`config.mk`:
```
export PLATFORM = ihp-sg13g2
export DESIGN_NAME = spi_reg_bank
export DESIGN_NICKNAME = d
export VERILOG_FILES = /design/src/rtl/spi_reg_pkg.sv /design/src/rtl/spi_cs_sync.sv /design/src/rtl/spi_reg_bank.sv
export SDC_FILE = /design/constraint.sdc
export NUM_CORES = 1
export LEC_CHECK = 0
export BUFFER_PORTS_ARGS = -buffer_cell sg13g2_buf_2
export CAP_MARGIN = 20
export CORE_MARGIN = 35
export CORE_UTILIZATION = 45
export DETAILED_ROUTE_END_ITERATION = 8
export PLACE_DENSITY = 0.69
export SYNTH_ARGS = -nofsm -noshare
export SYNTH_HDL_FRONTEND = slang
export SYNTH_HIERARCHICAL = 1
export SYNTH_SLANG_ARGS = --single-unit
```
`constraint.sdc`:
```
create_clock -name clk -period 1.25 [get_ports clk]
set_clock_uncertainty 0.1 [all_clocks]
set_input_delay 0 -clock clk [delete_from_list [all_inputs] [get_ports clk]]
set_output_delay 0 -clock clk [all_outputs]
set_load 0.1 [all_outputs]
```
`src/rtl/spi_reg_pkg.sv`:
```
// Shared encodings and constants for the SPI write-only register bank.
package spi_reg_pkg;

  typedef enum logic [1:0] {
    IDLE    = 2'd0,
    WRITE   = 2'd1,
    DISCARD = 2'd2
  } state_t;

  localparam int         HDR_WR_BIT    = 7;
  localparam logic [7:0] FRAME_LEN_MAX = 8'd255;

endpackage

```
`src/rtl/spi_cs_sync.sv`:
```
// Brings the raw active-low chip select into clk and flags its rising edge (end of frame).
module spi_cs_sync (
  input  logic clk,
  input  logic rst_n,
  input  logic cs,
  output logic cs_rise
);

  // Bit 0 is the first flop; idle-high preset so reset never fakes an edge.
  logic [2:0] sync_reg;

  always_ff @(posedge clk or negedge rst_n) begin
    if (!rst_n) begin
      sync_reg <= 3'b111;
    end else begin
      sync_reg <= {sync_reg[1:0], cs};
    end
  end

  assign cs_rise = ~sync_reg[2] & sync_reg[1];

endmodule

```
`src/rtl/spi_reg_bank.sv`:
```
// Write-only register bank: header byte selects start address, data bytes auto-increment.
module spi_reg_bank
  import spi_reg_pkg::*;
#(
  parameter int NUM_REGS = 16,
  parameter int ADDR_W   = 4
) (
  input  logic                  clk,
  input  logic                  rst_n,
  input  logic [7:0]            rx_data,
  input  logic                  rx_valid,
  input  logic                  cs,
  output logic [NUM_REGS*8-1:0] reg_out,
  output logic                  wr_strobe,
  output logic [ADDR_W-1:0]     wr_addr,
  output logic [7:0]            wr_data,
  output logic                  frame_done,
  output logic [7:0]            frame_len,
  output logic                  frame_err
);

  localparam logic [7:0] NUM_REGS_B = 8'(NUM_REGS);

  state_t            state_reg, state_next;
  logic [ADDR_W-1:0] ptr_reg, ptr_next;
  logic [7:0]        cnt_reg, cnt_next;
  logic              err_reg, err_next;
  logic              cs_rise;
  logic              hdr_ok;
  logic              do_write;
  logic [7:0]        len_capture;
  logic              err_capture;

  spi_cs_sync u_cs_sync (
    .clk     (clk),
    .rst_n   (rst_n),
    .cs      (cs),
    .cs_rise (cs_rise)
  );

  assign hdr_ok = rx_data[HDR_WR_BIT] && ({1'b0, rx_data[6:0]} < NUM_REGS_B);

  always_comb begin
    state_next  = state_reg;
    ptr_next    = ptr_reg;
    cnt_next    = cnt_reg;
    err_next    = err_reg;
    do_write    = 1'b0;
    len_capture = 8'd0;
    err_capture = 1'b0;

    case (state_reg)
      IDLE: begin
        if (rx_valid) begin
          if (hdr_ok) begin
            state_next = WRITE;
            ptr_next   = rx_data[ADDR_W-1:0];
            cnt_next   = 8'd0;
          end else begin
            state_next = DISCARD;
            err_next   = 1'b1;
          end
        end
      end
      WRITE: begin
        if (rx_valid) begin
          do_write = 1'b1;
          ptr_next = ptr_reg + 1'b1;
          cnt_next = (cnt_reg == FRAME_LEN_MAX) ? cnt_reg : cnt_reg + 8'd1;
        end
      end
      default: ;
    endcase

    // A byte coinciding with end of frame is accounted before the frame closes.
    len_capture = cnt_next;
    err_capture = err_next;

    if (cs_rise) begin
      state_next = IDLE;
      cnt_next   = 8'd0;
      err_next   = 1'b0;
    end
  end

  always_ff @(posedge clk or negedge rst_n) begin
    if (!rst_n) begin
      state_reg  <= IDLE;
      ptr_reg    <= '0;
      cnt_reg    <= 8'd0;
      err_reg    <= 1'b0;
      wr_strobe  <= 1'b0;
      wr_addr    <= '0;
      wr_data    <= 8'd0;
      frame_done <= 1'b0;
      frame_len  <= 8'd0;
      frame_err  <= 1'b0;
    end else begin
      state_reg  <= state_next;
      ptr_reg    <= ptr_next;
      cnt_reg    <= cnt_next;
      err_reg    <= err_next;
      wr_strobe  <= do_write;
      frame_done <= cs_rise;
      frame_err  <= cs_rise & err_capture;
      if (do_write) begin
        wr_addr <= ptr_reg;
        wr_data <= rx_data;
      end
      if (cs_rise) begin
        frame_len <= len_capture;
      end
    end
  end

  genvar gi;
  generate
    for (gi = 0; gi < NUM_REGS; gi++) begin : g_regs
      logic [7:0] data_reg;

      always_ff @(posedge clk or negedge rst_n) begin
        if (!rst_n) begin
          data_reg <= 8'd0;
        end else if (do_write && (ptr_reg == ADDR_W'(gi))) begin
          data_reg <= rx_data;
        end
      end

      assign reg_out[gi*8 +: 8] = data_reg;
    end
  endgenerate

endmodule

```
==> impl_metrics.env <==
export IMPL_internal_power_uw=12800
export IMPL_yosysWarnings=4
export IMPL_num_tap_cells=0
export IMPL_wl_metal2_um=14800
export IMPL_synth_area_per_cell_um2=25.4
export IMPL_clkPwrFrac_pct=31.5
export IMPL_nets=789
export IMPL_period_share_pct=99.4
export IMPL_path_cells="nand3b_1 -> buf_4 -> or2_2 -> buf_2 -> nor3_2 -> buf_8 -> mux2_1"
export IMPL_setup_viol=0
export IMPL_max_stage_delay_ns=0.18
export IMPL_p_leak_uw=0.819
export IMPL_worst_slew_pin_slew_ns=0.246
export IMPL_total_power_uw=17700
export IMPL_fin_hold_ws_ns=0.0945
export IMPL_place_hpwl_um=23100
export IMPL_dp_cells=708
export IMPL_port_buffer_count=162
export IMPL_pwr_share_seq_pct=48.5
export IMPL_area_growth_syn_to_layout_pct=29.6
export IMPL_crit_slowest_cell="dfrbpq_1"
export IMPL_cts_root_buffer="buf_8"
export IMPL_dr_pass1_iters=4
export IMPL_grt_use_metal3_pct=12.1
export IMPL_synth_most_common_cell="dfrbpq_1"
export IMPL_final_setup_tns_ns=0
export IMPL_die_w_um=238
export IMPL_clock_fmax_mhz=805
export IMPL_seq_area_frac_synth_pct=65.1
export IMPL_routed_wl_um=29800
export IMPL_synth_top_cell_area_share_pct=65.1
export IMPL_end_kind="flop"
export IMPL_yosysTopAreaCell="dfrbpq_1"
export IMPL_clock_latency_ns=0.38
export IMPL_cts_inserted_buffers=49
export IMPL_path_delay_family="simple AND/OR/NAND/NOR gates"
export IMPL_dr_wl_metal4_um=431
export IMPL_worstSetupPathType="reg -> reg"
export IMPL_ant_nets=0
export IMPL_path_depth=7
export IMPL_grt_max_degree=17
export IMPL_grt_usage_pct=6.87
export IMPL_gp_congestion=0.590
export IMPL_drcViolationCount=0
export IMPL_critical_path_arrival_ns=1.40
export IMPL_fp_dieH_um=238
export IMPL_swShare_pct=27.3
export IMPL_cp_buffers_inverters=3
export IMPL_path_clk_slew_ns=0.03
export IMPL_cts_buffer_depth=3
export IMPL_hold_path_class="reg -> reg"
export IMPL_initial_utilization_pct=46.6
export IMPL_cts_tree="done"
export IMPL_p_per_area_mw_per_mm2=1070
export IMPL_power_frac_comb_pct=20.0
export IMPL_gr_total_overflow=0
export IMPL_start_kind="flop"
export IMPL_status="finished, violations left"
export IMPL_fin_cells=784
export IMPL_final_max_slew_viol_count=0
export IMPL_ys_top_cells_by_area="dfrbpq_1 65%, mux2_1 20%, buf_8 1.7%"
export IMPL_final_util_pct=60.4
export IMPL_post_route_min_period_ns=1.24
export IMPL_grt_metal2_usage_pct=15.6
export IMPL_cp_required_ns=1.41
export IMPL_vias_per_cell=6.05
export IMPL_drive_above_1_share_pct=34.2
export IMPL_dieArea_mm2=0.0567
export IMPL_cp_max_fo=8
export IMPL_wl_metal3_um=14600
export IMPL_max_cap_violations=0
export IMPL_switchingPower_uw=4820
export IMPL_drv_fanout=1
export IMPL_grt_pass1_vias=5218
export IMPL_hold_depth=0
export IMPL_syn_num_nets=514
export IMPL_synth_area_mm2=0.0127
export IMPL_core_mm2=0.0273
export IMPL_grt_busiest_layer="Metal2"
export IMPL_grt_pass1_wl_um=43100
export IMPL_synthCells=502
export IMPL_violations="max-fanout violations"
export IMPL_htreeDepth=5
export IMPL_synthFlopType="dfrbpq_1"
export IMPL_std_cell_rows=43
export IMPL_wl_per_cell_um=38.0
export IMPL_yosysUniqueCellTypes=31
export IMPL_antenna_found_initial=0
export IMPL_grtUsagemetal4_pct=0.0748
export IMPL_drtIter0Drc=197
export IMPL_ys_top_cells_by_count="169 x dfrbpq_1, 141 x mux2_1, 23 x nor2_1"
export IMPL_relSlewSlack_pct=90.2
export IMPL_antenna_cells=0
export IMPL_ys_seq_elements=169
export IMPL_ff2ff_path_depth=7
export IMPL_peakVddDrop_uv=12600
export IMPL_largest_reg_flops=128
export IMPL_vias=4747
export IMPL_ioPinCount=163
export IMPL_cts_sinks=169
export IMPL_rsz0062_at_grt="yes"
export IMPL_finalHoldViolCount=0
==> path summary, 6_finish.rpt <==
kind                                                       from                                end  slack (ns)
worst max-delay path                   state_reg[0]$_DFFE_PN0P_  g_regs[4].data_reg[5]$_DFFE_PN0P_       0.007
worst min-delay path            u_cs_sync/sync_reg[0]$_DFF_PN1_    u_cs_sync/sync_reg[1]$_DFF_PN1_        0.09
worst max register to register         state_reg[0]$_DFFE_PN0P_  g_regs[4].data_reg[5]$_DFFE_PN0P_       0.007
worst min register to register  u_cs_sync/sync_reg[0]$_DFF_PN1_    u_cs_sync/sync_reg[1]$_DFF_PN1_        0.09
max in group asynchronous                                 rst_n           frame_len[6]$_DFFE_PN0P_        0.37
min in group asynchronous                                 rst_n  g_regs[2].data_reg[4]$_DFFE_PN0P_        0.15
==> area by class of cell <==
| class | count | area (um2) |
|---|---|---|
| flip-flops and latches | 169 | 8280 |
| inverters | 13 | 72.6 |
| clock inverters | 9 | 49.0 |
| multi-input cells | 274 | 3830 |
| repair buffers | 270 | 2750 |
| fillers | 1302 | 10800 |
| clock buffers | 49 | 1500 |
==> cells in the final DEF, fill, tap and decap left out, drive strengths merged <==
cell type	count
and2	5
or2	3
or4	1
nand3	13
o21ai	13
or3	2
a22oi	2
nand2	16
inv	22
nor3	11
a221oi	3
nor2b	5
a21oi	12
dlygate4sd3	12
mux2	141
nand3b	2
nand4	6
a21o	1
nor2	28
nand2b	5
nor4	4
dfrbpq	169
buf	307
and3	1
==> through the flow <==
step / worst slack [ns] / instance area [um2]
final: 0.00745 / 16500
after global routing: -0.0301 / 16500
after CTS: 0.0170 / 16400
after detailed placement: -0.0256 / 14600
after global placement: 0.000763 / 14600
after floorplan: 0.0525 / 12700
==> power by group through the flow <==
| stage | Clock [uW] | Combinational [uW] | Sequential, uW |
|---|---|---|---|
| after detailed placement | 0 | 3550 | 8610 |
| final | 5560 | 3530 | 8560 |
| after floorplan | 0 | 560 | 10700 |
| after global placement | 0 | 3510 | 8600 |
| after global routing | 5860 | 3680 | 8620 |
| after CTS | 5610 | 3570 | 8560 |
==> cell families after synthesis <==
| group | count (synthesis) | share of synthesized area, % |
|---|---|---|
| buffers and inverters | 59 | 4.98 |
| AOI/OAI and AO/OA | 31 | 2.44 |
| DFF | 169 | 65.1 |
| muxes | 141 | 20.1 |
| and+or+nand+nor | 102 | 7.43 |
==> timing repair <==
| item | CTS | global route |
|---|---|---|
| gates resized for setup | 1 | 13 |
| pin swaps | 1 | 10 |
| setup endpoints to repair | 9 | 100 |
| hold buffers | 12 | 0 |
| setup buffers | 2 | 4 |
| endpoints found under the hold margin | 95 | 0 |
==> metal layers <==
layer,vias to the layer above,share of wire (%)
Metal1,2442,-
Metal4,2,1.4
Metal2,2224,50
Metal5,-,0.070
Metal3,79,49
(Power assumes the default switching activity.)
